<file path="config.mk">
export PLATFORM = asap7
export DESIGN_NAME = writeback_pipe
export DESIGN_NICKNAME = d
export VERILOG_FILES = /design/src/rtl/spu_pkg.sv /design/src/rtl/writeback_pipe.sv
export SDC_FILE = /design/constraint.sdc
export NUM_CORES = 2
export LEC_CHECK = 0
export ABC_AREA = 1
export ABC_CLOCK_PERIOD_IN_PS = 771
export BUFFER_PORTS_ARGS = -buffer_cell BUFx3_ASAP7_75t_R
export CAP_MARGIN = 25
export CORE_MARGIN = 1.5
export CORE_UTILIZATION = 50
export CORNER = BC
export CTS_BUF_LIST = BUFx4_ASAP7_75t_R BUFx8_ASAP7_75t_R
export CTS_CLUSTER_DIAMETER = 40
export DETAILED_ROUTE_END_ITERATION = 8
export GPL_TIMING_DRIVEN = 0
export PLACE_DENSITY = 0.73
export SYNTH_ARGS = -nofsm -noshare
export SYNTH_HDL_FRONTEND = slang
export SYNTH_SLANG_ARGS = --single-unit
</file>
<file path="constraint.sdc">
# times in ps, capacitances in fF
create_clock -name clk -period 771 [get_ports clk]
set_input_delay 115.65 -clock clk [delete_from_list [all_inputs] [get_ports clk]]
set_output_delay 115.65 -clock clk [all_outputs]
set_load 1 [all_outputs]
</file>
<file path="src/rtl/spu_pkg.sv">
// Shared constants and types for the SPU execute/writeback datapath.
// Latency tags encode (retire cycles - 1) on both sides of the boundary.
package spu_pkg;

   localparam int SPU_DATA_W = 128;
   localparam int SPU_ADDR_W = 7;
   localparam int SPU_LAT_W  = 3;

   typedef struct packed {
      logic                  valid;
      logic [SPU_ADDR_W-1:0] addr;
      logic [SPU_DATA_W-1:0] data;
   } wb_entry_t;

endpackage

</file>
<file path="src/rtl/writeback_pipe.sv">
// Latency-aligned result pipeline feeding the register-file write port.
// Slot 0 drives the write port; slot L is the insert point for latency L.
module writeback_pipe
   import spu_pkg::*;
#(
   parameter int DATA_W = SPU_DATA_W,
   parameter int ADDR_W = SPU_ADDR_W,
   parameter int LAT_W  = SPU_LAT_W,
   parameter int DEPTH  = 2**LAT_W
) (
   input  logic              clk,
   input  logic              reset,
   input  logic              valid_EX,
   input  logic [DATA_W-1:0] result_EX,
   input  logic [LAT_W-1:0]  latency_EX,
   input  logic [ADDR_W-1:0] rtAddr_EX,
   output logic              stall_EX,
   output logic              regWrite_WB,
   output logic [ADDR_W-1:0] writeAddr_WB,
   output logic [DATA_W-1:0] writeData_WB,
   input  logic [ADDR_W-1:0] fwdAddr,
   output logic              fwdHit,
   output logic [DATA_W-1:0] fwdData,
   output logic              fwdPending,
   output logic [LAT_W:0]    occupancy
);

   function automatic logic [LAT_W:0] popcount(input logic [DEPTH-1:0] v);
      logic [LAT_W:0] n;
      n = '0;
      for (int i = 0; i < DEPTH; i++)
         n = n + {{LAT_W{1'b0}}, v[i]};
      return n;
   endfunction

   wb_entry_t         slot_q [DEPTH];
   wb_entry_t         slot_d [DEPTH];
   wb_entry_t         ins;
   logic [DEPTH-1:0]  next_v;
   logic [DEPTH-1:0]  slot_dv;
   logic [DEPTH-1:0]  pend_v;
   logic              accept;

   assign ins = '{valid: 1'b1, addr: rtAddr_EX, data: result_EX};

   // A slot is taken if it would still hold an entry after this edge's shift.
   assign stall_EX = valid_EX & next_v[latency_EX];
   assign accept   = valid_EX & ~stall_EX;

   for (genvar i = 0; i < DEPTH; i++) begin : g_slot
      wb_entry_t shifted;
      if (i < DEPTH - 1) begin : g_mid
         assign shifted = slot_q[i+1];
      end else begin : g_top
         assign shifted = '0;
      end
      assign next_v[i]  = shifted.valid;
      assign slot_d[i]  = (accept && latency_EX == LAT_W'(i)) ? ins : shifted;
      assign slot_dv[i] = slot_d[i].valid;
      if (i == 0) begin : g_head
         assign pend_v[i] = 1'b0;
      end else begin : g_tail
         assign pend_v[i] = slot_q[i].valid && (slot_q[i].addr == fwdAddr);
      end
   end

   // Advance the slot array and track how many slots will be occupied.
   always_ff @(posedge clk) begin
      if (reset) begin
         for (int i = 0; i < DEPTH; i++)
            slot_q[i] <= '0;
         occupancy <= '0;
      end else begin
         for (int i = 0; i < DEPTH; i++)
            slot_q[i] <= slot_d[i];
         occupancy <= popcount(slot_dv);
      end
   end

   assign regWrite_WB  = slot_q[0].valid;
   assign writeAddr_WB = slot_q[0].addr;
   assign writeData_WB = slot_q[0].data;

   assign fwdHit     = slot_q[0].valid && (slot_q[0].addr == fwdAddr);
   assign fwdData    = fwdHit ? slot_q[0].data : '0;
   assign fwdPending = |pend_v;

endmodule

</file>
<file path="asap7_excerpts/config.mk">
# Some lines of asap7/config.mk
# The design's config.mk overrides what is set with ?=.
export DONT_USE_CELLS          = *x1p*_ASAP7* *xp*_ASAP7*
export DONT_USE_CELLS          += SDF* ICG*
export IO_PLACER_H             ?= M4
export IO_PLACER_V             ?= M5
export MIN_ROUTING_LAYER       ?= M2
export MIN_CLK_ROUTING_LAYER   ?= M4
export MAX_ROUTING_LAYER       ?= M7
</file>
<file path="asap7_excerpts/tech.lef">
# Some lines of asap7/lef/asap7_tech_1x_201209.lef
LAYER M1
  TYPE ROUTING ;
  DIRECTION VERTICAL ;
  PITCH 0.036 ;
  WIDTH 0.018 ;
END M1
LAYER M2
  TYPE ROUTING ;
  DIRECTION HORIZONTAL ;
  WIDTH 0.018 ;
  PITCH 0.045 0.036 ;
END M2
LAYER M3
  TYPE ROUTING ;
  DIRECTION VERTICAL ;
  PITCH 0.036 ;
  WIDTH 0.018 ;
END M3
LAYER M4
  TYPE ROUTING ;
  DIRECTION HORIZONTAL ;
  PITCH 0.048 ;
  WIDTH 0.024 ;
END M4
LAYER M5
  TYPE ROUTING ;
  DIRECTION VERTICAL ;
  PITCH 0.048 ;
  WIDTH 0.024 ;
END M5
LAYER M6
  TYPE ROUTING ;
  DIRECTION HORIZONTAL ;
  PITCH 0.064 ;
  WIDTH 0.032 ;
END M6
LAYER M7
  TYPE ROUTING ;
  DIRECTION VERTICAL ;
  PITCH 0.064 ;
  WIDTH 0.032 ;
  TYPE ROUTING ;
  DIRECTION VERTICAL ;
END M7
# Some lines of asap7/lef/asap7sc7p5t_28_R_1x_220121a.lef
SITE asap7sc7p5t
  CLASS CORE ;
  SIZE 0.054 BY 0.270 ;
END asap7sc7p5t
</file>
<file path="asap7_excerpts/setRC.tcl">
# Some lines of asap7/setRC.tcl
# Resistance in kohm and capacitance in fF, per um of wire. Final timing uses extracted values instead.
set_layer_rc -layer M2 -resistance 4.62311E-02 -capacitance 1.84542E-01
set_layer_rc -layer M3 -resistance 3.63251E-02 -capacitance 1.53955E-01
set_layer_rc -layer M4 -resistance 2.03083E-02 -capacitance 1.89434E-01
set_layer_rc -layer M5 -resistance 1.93005E-02 -capacitance 1.71593E-01
set_layer_rc -layer M6 -resistance 1.18619E-02 -capacitance 1.76146E-01
set_layer_rc -layer M7 -resistance 1.25311E-02 -capacitance 1.47030E-01
set_wire_rc -signal -resistance 3.23151E-02 -capacitance 1.73323E-01
set_wire_rc -clock -resistance 5.13971E-02 -capacitance 1.44549E-01
</file>
<file path="asap7_excerpts/cells.lib">
/* Excerpt of the cell library that the flow read, with its values unchanged. Cells: for some kinds
   of gate, the type with the most total area after synthesis. Some cells of the worst setup path
   after layout are included. Delay tables are given for some arcs of that path, cut to the rows and
   columns near its slews and loads. Of an arc's conditions, only those that set its delay on the
   path are kept. The other tables are samples, cut to their first index points. Units and nominal
   conditions, the same in each file, are given once. Everything else is left out. */
/* asap7/lib/NLDM/asap7sc7p5t_AO_RVT_FF_nldm_211120.lib.gz */
library (asap7sc7p5t_AO_RVT_FF_nldm_211120) {
  delay_model : table_lookup;
  capacitive_load_unit (1,ff);
  leakage_power_unit : "1pW";
  time_unit : "1ps";
  voltage_unit : "1V";
  nom_temperature : 0;
  nom_voltage : 0.77;
  operating_conditions (PVT_0P77V_0C) {
    process : 1;
    temperature : 0;
    voltage : 0.77;
  }
  cell (AOI21x1_ASAP7_75t_R) {
    area : 0.11664;
    leakage_power () {
      value : 80.7926;
    }
    pin (Y) {
      direction : output;
      function : "(!A1 * !B) + (!A2 * !B)";
    }
    pin (A1) {
      direction : input;
      capacitance : 1.23979;
    }
    pin (A2) {
      direction : input;
      capacitance : 1.08977;
    }
    pin (B) {
      direction : input;
      capacitance : 1.24162;
    }
  }
}
/* asap7/lib/NLDM/asap7sc7p5t_INVBUF_RVT_FF_nldm_220122.lib.gz */
library (asap7sc7p5t_INVBUF_RVT_FF_nldm_211120) {
  lu_table_template (delay_template_7x7_x1) {
    variable_1 : input_net_transition;
    variable_2 : total_output_net_capacitance;
  }
  cell (BUFx2_ASAP7_75t_R) {
    area : 0.0729;
    pin (Y) {
      direction : output;
      function : "A";
      timing () {
        related_pin : "A";
        timing_sense : positive_unate;
        timing_type : combinational;
        cell_rise (delay_template_7x7_x1) {
          index_1 ("80, 160");
          index_2 ("11.52, 23.04");
          values ( \
            "40.0777, 55.4388", \
            "46.5747, 61.8341" \
          );
        }
      }
    }
    pin (A) {
      direction : input;
      capacitance : 0.577042;
    }
  }
}
/* asap7/lib/NLDM/asap7sc7p5t_OA_RVT_FF_nldm_211120.lib.gz */
library (asap7sc7p5t_OA_RVT_FF_nldm_211120) {
  lu_table_template (delay_template_7x7_x1) {
    variable_1 : input_net_transition;
    variable_2 : total_output_net_capacitance;
  }
  cell (OAI21x1_ASAP7_75t_R) {
    area : 0.11664;
    leakage_power () {
      value : 91.5746;
    }
    pin (Y) {
      direction : output;
      function : "(!A1 * !A2) + (!B)";
      timing () {
        related_pin : "A2";
        timing_sense : negative_unate;
        timing_type : combinational;
        cell_rise (delay_template_7x7_x1) {
          index_1 ("10, 20");
          index_2 ("0.72, 1.44, 2.88");
          values ( \
            "8.79694, 10.7015, 14.4116", \
            "10.6223, 12.7978, 16.8088" \
          );
        }
      }
    }
    pin (A1) {
      direction : input;
      capacitance : 1.23921;
    }
    pin (A2) {
      direction : input;
      capacitance : 1.07892;
    }
    pin (B) {
      direction : input;
      capacitance : 1.37889;
    }
  }
}
/* asap7/lib/NLDM/asap7sc7p5t_SIMPLE_RVT_FF_nldm_211120.lib.gz */
library (asap7sc7p5t_SIMPLE_RVT_FF_nldm_250407) {
  lu_table_template (delay_template_7x7) {
    variable_1 : input_net_transition;
    variable_2 : total_output_net_capacitance;
  }
  cell (FAx1_ASAP7_75t_R) {
    area : 0.20412;
    pin (CON) {
      direction : output;
      function : "(!A * !B) + (!A * !CI) + (!B * !CI)";
    }
    pin (SN) {
      direction : output;
      function : "(A * B * !CI) + (A * !B * CI) + (!A * B * CI) + (!A * !B * !CI)";
      timing () {
        related_pin : "CI";
        timing_sense : positive_unate;
        timing_type : combinational;
        when : "(!A * B)";
        cell_fall (delay_template_7x7) {
          index_1 ("5, 10, 20");
          index_2 ("0.72, 1.44, 2.88");
          values ( \
            "26.2513, 35.3848, 53.402", \
            "27.638, 36.8233, 54.9027", \
            "30.5261, 39.8049, 57.9584" \
          );
        }
      }
    }
    pin (A) {
      direction : input;
      capacitance : 2.04328;
    }
    pin (B) {
      direction : input;
      capacitance : 2.24198;
    }
    pin (CI) {
      direction : input;
      capacitance : 1.65129;
    }
  }
  cell (NAND2x1_ASAP7_75t_R) {
    area : 0.08748;
    pin (Y) {
      direction : output;
      function : "(!A) + (!B)";
      timing () {
        related_pin : "B";
        timing_sense : negative_unate;
        timing_type : combinational;
        cell_rise (delay_template_7x7) {
          index_1 ("10, 20, 40");
          index_2 ("5.76, 11.52, 23.04");
          values ( \
            "21.6295, 36.8554, 67.1283", \
            "25.0184, 40.2995, 70.6058", \
            "31.8865, 47.2529, 77.6117" \
          );
        }
      }
    }
    pin (A) {
      direction : input;
      capacitance : 1.07898;
    }
    pin (B) {
      direction : input;
      capacitance : 1.08055;
    }
  }
}
/* asap7/lib/NLDM/asap7sc7p5t_SEQ_RVT_FF_nldm_220123.lib */
library (asap7sc7p5t_SEQ_RVT_FF_nldm_220123) {
  power_lut_template (passive_power_template_7x1) {
    variable_1 : input_transition_time;
  }
  cell (DFFHQNx1_ASAP7_75t_R) {
    area : 0.2916;
    leakage_power () {
      value : 150.698;
    }
    pin (QN) {
      direction : output;
      function : "IQN";
    }
    pin (CLK) {
      direction : input;
      capacitance : 0.52201;
      internal_power () {
        when : "(!D * !QN)";
        fall_power (passive_power_template_7x1) {
          index_1 ("5, 10, 20");
          values ( \
            "0.729938, 0.724046, 0.718802" \
          );
        }
      }
    }
    pin (D) {
      direction : input;
      capacitance : 0.62135;
    }
    ff (IQN,IQNN) {
      clocked_on : "CLK";
      next_state : "!D";
    }
  }
}
</file>
The excerpt's cells in the synthesized netlist --
Instances and area:
- DFFHQNx1 | number 1092, area 318.427 µm²
- OAI21x1 | number 545, area 63.569 µm²
- AOI21x1 | number 544, area 63.452 µm²
- NAND2x1 | number 428, area 37.441 µm²
- BUFx2 | number 390, area 28.431 µm²
- FAx1 | number 3, area 0.612 µm²
- types not in the excerpt (29) | number 1059, area 104.174 µm²
- total | number 4061, area 616.107 µm²

Cell delays on the worst setup path of the routed design --
Loads are pin plus wire capacitance. Wire resistance can move a delay away from a plain table lookup.
Start of the path: path kind in2reg, input arrival 115.6 ps
Arcs:
- BUFx3 | arc A->Y, edges rise->rise, input wire delay 0.2 ps, slew at the input 0.8 ps, fanout 5, load capacitance 6.79 fF, cell delay 15.2 ps, arrival at the output 131.1 ps
- INVx1 | arc A->Y, edges rise->fall, input wire delay 0.5 ps, slew at the input 17.8 ps, fanout 2, load capacitance 2.33 fF, cell delay 12.1 ps, arrival at the output 143.7 ps
- NOR2x1 | arc B->Y, edges fall->rise, input wire delay 0.1 ps, slew at the input 15.8 ps, fanout 3, load capacitance 4.15 fF, cell delay 18.2 ps, arrival at the output 162.0 ps
- AOI21x1 | arc A2->Y, edges rise->fall, input wire delay 0.4 ps, slew at the input 29.0 ps, fanout 1, load capacitance 1.35 fF, cell delay 10.8 ps, arrival at the output 173.2 ps
- NAND3x1 | arc C->Y, edges fall->rise, input wire delay 0.1 ps, slew at the input 13.6 ps, fanout 3, load capacitance 3.24 fF, cell delay 20.7 ps, arrival at the output 194.0 ps
- INVx1 | arc A->Y, edges rise->fall, input wire delay 0.2 ps, slew at the input 29.3 ps, fanout 1, load capacitance 1.12 fF, cell delay 10.1 ps, arrival at the output 204.2 ps
- NAND2x1 | arc B->Y, edges fall->rise, input wire delay 0.0 ps, slew at the input 12.3 ps, fanout 10, load capacitance 12.14 fF, cell delay 37.5 ps, arrival at the output 241.7 ps
- BUFx2 | arc A->Y, edges rise->rise, input wire delay 1.3 ps, slew at the input 82.2 ps, fanout 10, load capacitance 14.67 fF, cell delay 42.6 ps, arrival at the output 285.7 ps
- NAND2x1 | arc B->Y, edges rise->fall, input wire delay 1.3 ps, slew at the input 51.2 ps, fanout 2, load capacitance 2.46 fF, cell delay 16.8 ps, arrival at the output 303.8 ps
- FAx1 | arc CI->CON, edges fall->rise, input wire delay 0.3 ps, slew at the input 23.3 ps, fanout 2, load capacitance 2.09 fF, cell delay 26.3 ps, arrival at the output 330.3 ps
- FAx1 | arc CON->SN, edges rise->fall, input wire delay 0.0 ps, slew at the input 40.5 ps, fanout 1, load capacitance 0.72 fF, cell delay 13.9 ps, arrival at the output 344.2 ps
- INVx1 | arc A->Y, edges fall->rise, input wire delay 0.1 ps, slew at the input 23.5 ps, fanout 1, load capacitance 1.75 fF, cell delay 13.2 ps, arrival at the output 357.4 ps
- FAx1 | arc CI->CON, edges rise->fall, input wire delay 0.1 ps, slew at the input 16.5 ps, fanout 2, load capacitance 2.30 fF, cell delay 21.0 ps, arrival at the output 378.6 ps
- FAx1 | arc CON->SN, edges fall->rise, input wire delay 0.0 ps, slew at the input 32.6 ps, fanout 1, load capacitance 0.74 fF, cell delay 15.3 ps, arrival at the output 393.9 ps
- INVx1 | arc A->Y, edges rise->fall, input wire delay 0.1 ps, slew at the input 26.5 ps, fanout 1, load capacitance 1.70 fF, cell delay 11.9 ps, arrival at the output 405.9 ps
- FAx1 | arc CI->SN, edges fall->fall, input wire delay 0.1 ps, slew at the input 14.9 ps, fanout 2, load capacitance 2.37 fF, cell delay 49.3 ps, arrival at the output 455.3 ps
- INVx1 | arc A->Y, edges fall->rise, input wire delay 0.3 ps, slew at the input 50.8 ps, fanout 2, load capacitance 1.91 fF, cell delay 19.0 ps, arrival at the output 474.6 ps
- NAND2x1 | arc A->Y, edges rise->fall, input wire delay 0.1 ps, slew at the input 23.6 ps, fanout 3, load capacitance 2.77 fF, cell delay 13.0 ps, arrival at the output 487.6 ps
- OAI21x1 | arc A2->Y, edges fall->rise, input wire delay 0.4 ps, slew at the input 19.1 ps, fanout 1, load capacitance 1.24 fF, cell delay 12.0 ps, arrival at the output 500.0 ps
- NAND2x1 | arc A->Y, edges rise->fall, input wire delay 0.1 ps, slew at the input 14.6 ps, fanout 1, load capacitance 1.31 fF, cell delay 8.4 ps, arrival at the output 508.5 ps
- AOI21x1 | arc A2->Y, edges fall->rise, input wire delay 0.2 ps, slew at the input 12.9 ps, fanout 1, load capacitance 1.96 fF, cell delay 12.5 ps, arrival at the output 521.2 ps
End of the path: arrival time 521.7 ps, data required time 831.1 ps, path slack 309.4 ps

==> metrics.csv <==
metric;value;unit
wl;12080;um
core_area;1221;um^2
share_seq_of_total_power;51.6;%
drt_iter0_drc;919;
cp.buffers_inverters;7;
synth_comb_area_leader;compound AO/OA/AOI/OAI gates;
slew_violations;0;
cts_tree;built;
synth-seq-cells;1092;
cpMaxStageDelayCell;FAx1;
worst_path_dominant_cell_family;adder cells;
viasPerCell;7.473;
crit_path_max_incr_delay;49;ps
status;complete, no violations;
yosys.area_share.xor_xnor;0.9892;%
grt_pass1_vias;32890;
crit_path_frequent_cell;INVx1;
final_layout_size_suffix_gt1_share;34.78;%
synth_top_cells_by_area;DFFHQNx1 (52%), OAI21x1 (10%), AOI21x1 (10%);
initial_utilization;50.47;%
fin_area;681.7;um^2
finalHoldViolCount;0;
synth-compound-area-share;28.81;%
cts_max_level;3;
cts.clk_slew.worst_paths;12;ps
wl_m3;5553;um
relSlewSlack;68.11;%
gp_congestion;0.5705;
stdcell_count;4871;
min_period;461.6;ps
fin_nets;4609;
postSynthAreaPerCell;0.1517;um^2
crit_type;in -> reg;
clockBufferDepth;3;
seq_area_frac_synth;51.68;%
netlist.top_cell.by_area;DFFHQNx1;
synth_fa_ha_area_share;0.09939;%
grt_max_degree;16;
internal_power;0.003380;W
ant_nets;0;
critPathMaxFanout;10;
cts_made_buffers;118;
clock_power_share;40.0;%
rows;129;
dieHeight;38.10;um
setup_viol;0;
syn_area;616.1;um^2
overflow;0;
synthDistinctLibCells;35;
cts-root-buf;BUFx8;
io_pins;419;
synth_top_cell_area_share;51.68;%
n_fill_cell;5693;
worstMarginPinSlew;102.0;ps
dieWidth;38.10;um
clkLatencyLatePin;75;ps
period_share;59.87;%
cts_resized;0;
clock_skew;5.121;ps
io_buffers;277;
cts_hold_buf;0;
rsz0062_at_grt;false;
power_leakage;412.2;nW
area_delta_synth_final;10.64;%
worst_ir_drop_vdd;2457;uV
grt_usage;9.887;%
start_kind;input pin;
cts.sinks;1092;
hpwl;9205;um
setup_tns;0;ps
p_per_area;6404;nW/um^2
hold_path_class;reg -> reg;
end_kind;flip-flop;
wl_m2;5086;um
crit_arrival;522;ps
synthCells;4061;
drt-pass1-iter-count;4;
path_cells;BUFx3, INVx1, NOR2x1, AOI21x1, NAND3x1, INVx1, NAND2x1, BUFx2, NAND2x1, FAx1, INVx1, FAx1, INVx1, FAx1, INVx1, NAND2x1, OAI21x1, NAND2x1, AOI21x1;
synth-simple-area-share;10.78;%
p_sw;0.0009856;W
dieArea;1452;um^2
vias;36400;
drc;0;
placed_area;649.8;um^2
antennaDiodeCount;0;
cts_setup_buffers;0;
power_frac_comb;8.4;%
wl_per_cell;2.480;um
fin_total_pwr;0.004366;W
clock.fmax;2166;MHz
maxCapViolations;0;
p_sw_share;22.57;%
synth_fp_nets;4212;
yosysWarnings;1;
dr_wl_m4;955;um
grt_pass1_wl;18200;um
required;831;ps
dp_cells;4661;
-- worst paths after layout --
path	cells past startpoint	from	slack (ps)	end
hold / removal	1	slot_q[0][476]	28	slot_q[0][340]
setup reg to reg	17	slot_q[0][951]	327	occupancy[2]
hold reg to reg	1	slot_q[0][476]	28	slot_q[0][340]
setup / recovery	19	latency_EX[0]	309	occupancy[2]
-- worst reg2reg max path: cells and delay by family, from the launching register on --
family	cells	stage delay (ps)
and+or+nand+nor	5	98
adders and majority gates	3	126
DFF	1	54
buffers and inverters	6	115
AOI/OAI and AO/OA	3	36
-- state kept, by name (all words and copies together), names as in the netlist --
signal / cells
occupancy: 4
slot_q: 1088
-- layout by cell type, fill, tap and decap left out, types with 3 or more instances in the layout --
cell and count:
XNOR2x2 12, DFFHQNx1 1092, BUFx5 6, AND4x1 3, AND2x2 141, NAND2x1 428
BUFx2 390, FAx1 3, OR4x1 4, BUFx4f 8, INVx1 163, OA21x2 3
NAND2x2 4, NAND3x1 5, AOI21x1 544, INVx2 8, INVx3 5, BUFx3 343
OAI22x1 4, XOR2x2 26, BUFx6f 27, AOI22x1 6, BUFx4 46, OAI21x1 545
OR5x1 3, BUFx8 150, OA211x2 405, AND3x1 139, AO22x1 5, NOR2x1 15
-- power groups by stage --
stage / clock network (W) / registers [W] / logic, W
2_1_floorplan: 0 / 0.00232 / 0.000308
4_1_cts: 0.00176 / 0.00225 / 0.000367
5_1_grt: 0.00183 / 0.00225 / 0.000385
3_3_place_gp: 0 / 0.00232 / 0.000362
6_report: 0.00175 / 0.00225 / 0.000366
3_5_place_dp: 0 / 0.00232 / 0.000367
-- stage by stage --
stage | worst slack [ps] | util (%) | hold WS [ps]
3_5_place_dp | 228.7 | 53.23 | 32.55
3_3_place_gp | 230.7 | 53.23 | 32.18
4_1_cts | 306.0 | 55.85 | 27.13
6_report | 309.4 | 55.85 | 28.21
5_1_grt | 292.0 | 55.85 | 29.73
2_1_floorplan | 306.3 | - | 32.09
-- final cells by class --
| type | count | area [um^2] | share of cell area (%) |
|---|---|---|---|
| Inverter | 164 | 7.188 | 1.054 |
| Timing Repair Buffer | 277 | 24.23 | 3.555 |
| Buffer | 498 | 39.88 | 5.850 |
| Sequential cell | 1092 | 318.4 | 46.71 |
| Clock buffer | 195 | 30.84 | 4.524 |
| Tap cell | 323 | 9.419 | 1.382 |
| Multi-Input combinational cell | 2307 | 250.6 | 36.76 |
| Clock inverter | 15 | 1.094 | 0.1604 |
-- per-layer routing --
| layer | share of wire (%) | vias to the layer above | track usage (%) |
|---|---|---|---|
| M4 | 7.9 | 380 | 2.331 |
| M3 | 46 | 1694 | 18.92 |
| M2 | 42 | 19810 | 24.53 |
| M1 | - | 14510 | - |
| M7 | 0 | - | 0 |
| M6 | 0 | 0 | 0 |
| M5 | 4.0 | 4 | 2.730 |
-- cells in the mapped netlist --
cell	instances
AND2x2	141
AND3x1	139
AND4x1	3
AND5x1	2
AO21x1	2
AO22x1	5
AOI211x1	2
AOI21x1	544
AOI22x1	6
BUFx2	390
BUFx3	66
BUFx4	1
BUFx4f	8
BUFx5	6
BUFx6f	27
DFFHQNx1	1092
FAx1	3
INVx1	163
INVx2	1
NAND2x1	428
NAND2x2	4
NAND3x1	5
NOR2x1	15
NOR2x2	1
NOR3x1	1
OA211x2	405
OA21x2	3
OA22x2	2
OAI21x1	545
OAI22x1	4
OR2x2	2
OR4x1	4
OR5x1	3
XNOR2x2	12
XOR2x2	26
-- cell families after synthesis --
logic type | after synthesis
compound gates | 1518
flops | 1092
simple gates | 748
buf+inv | 662
xor+xnor | 38
fa+ha+maj | 3
Note: power is estimated with default switching activity, not from simulation.
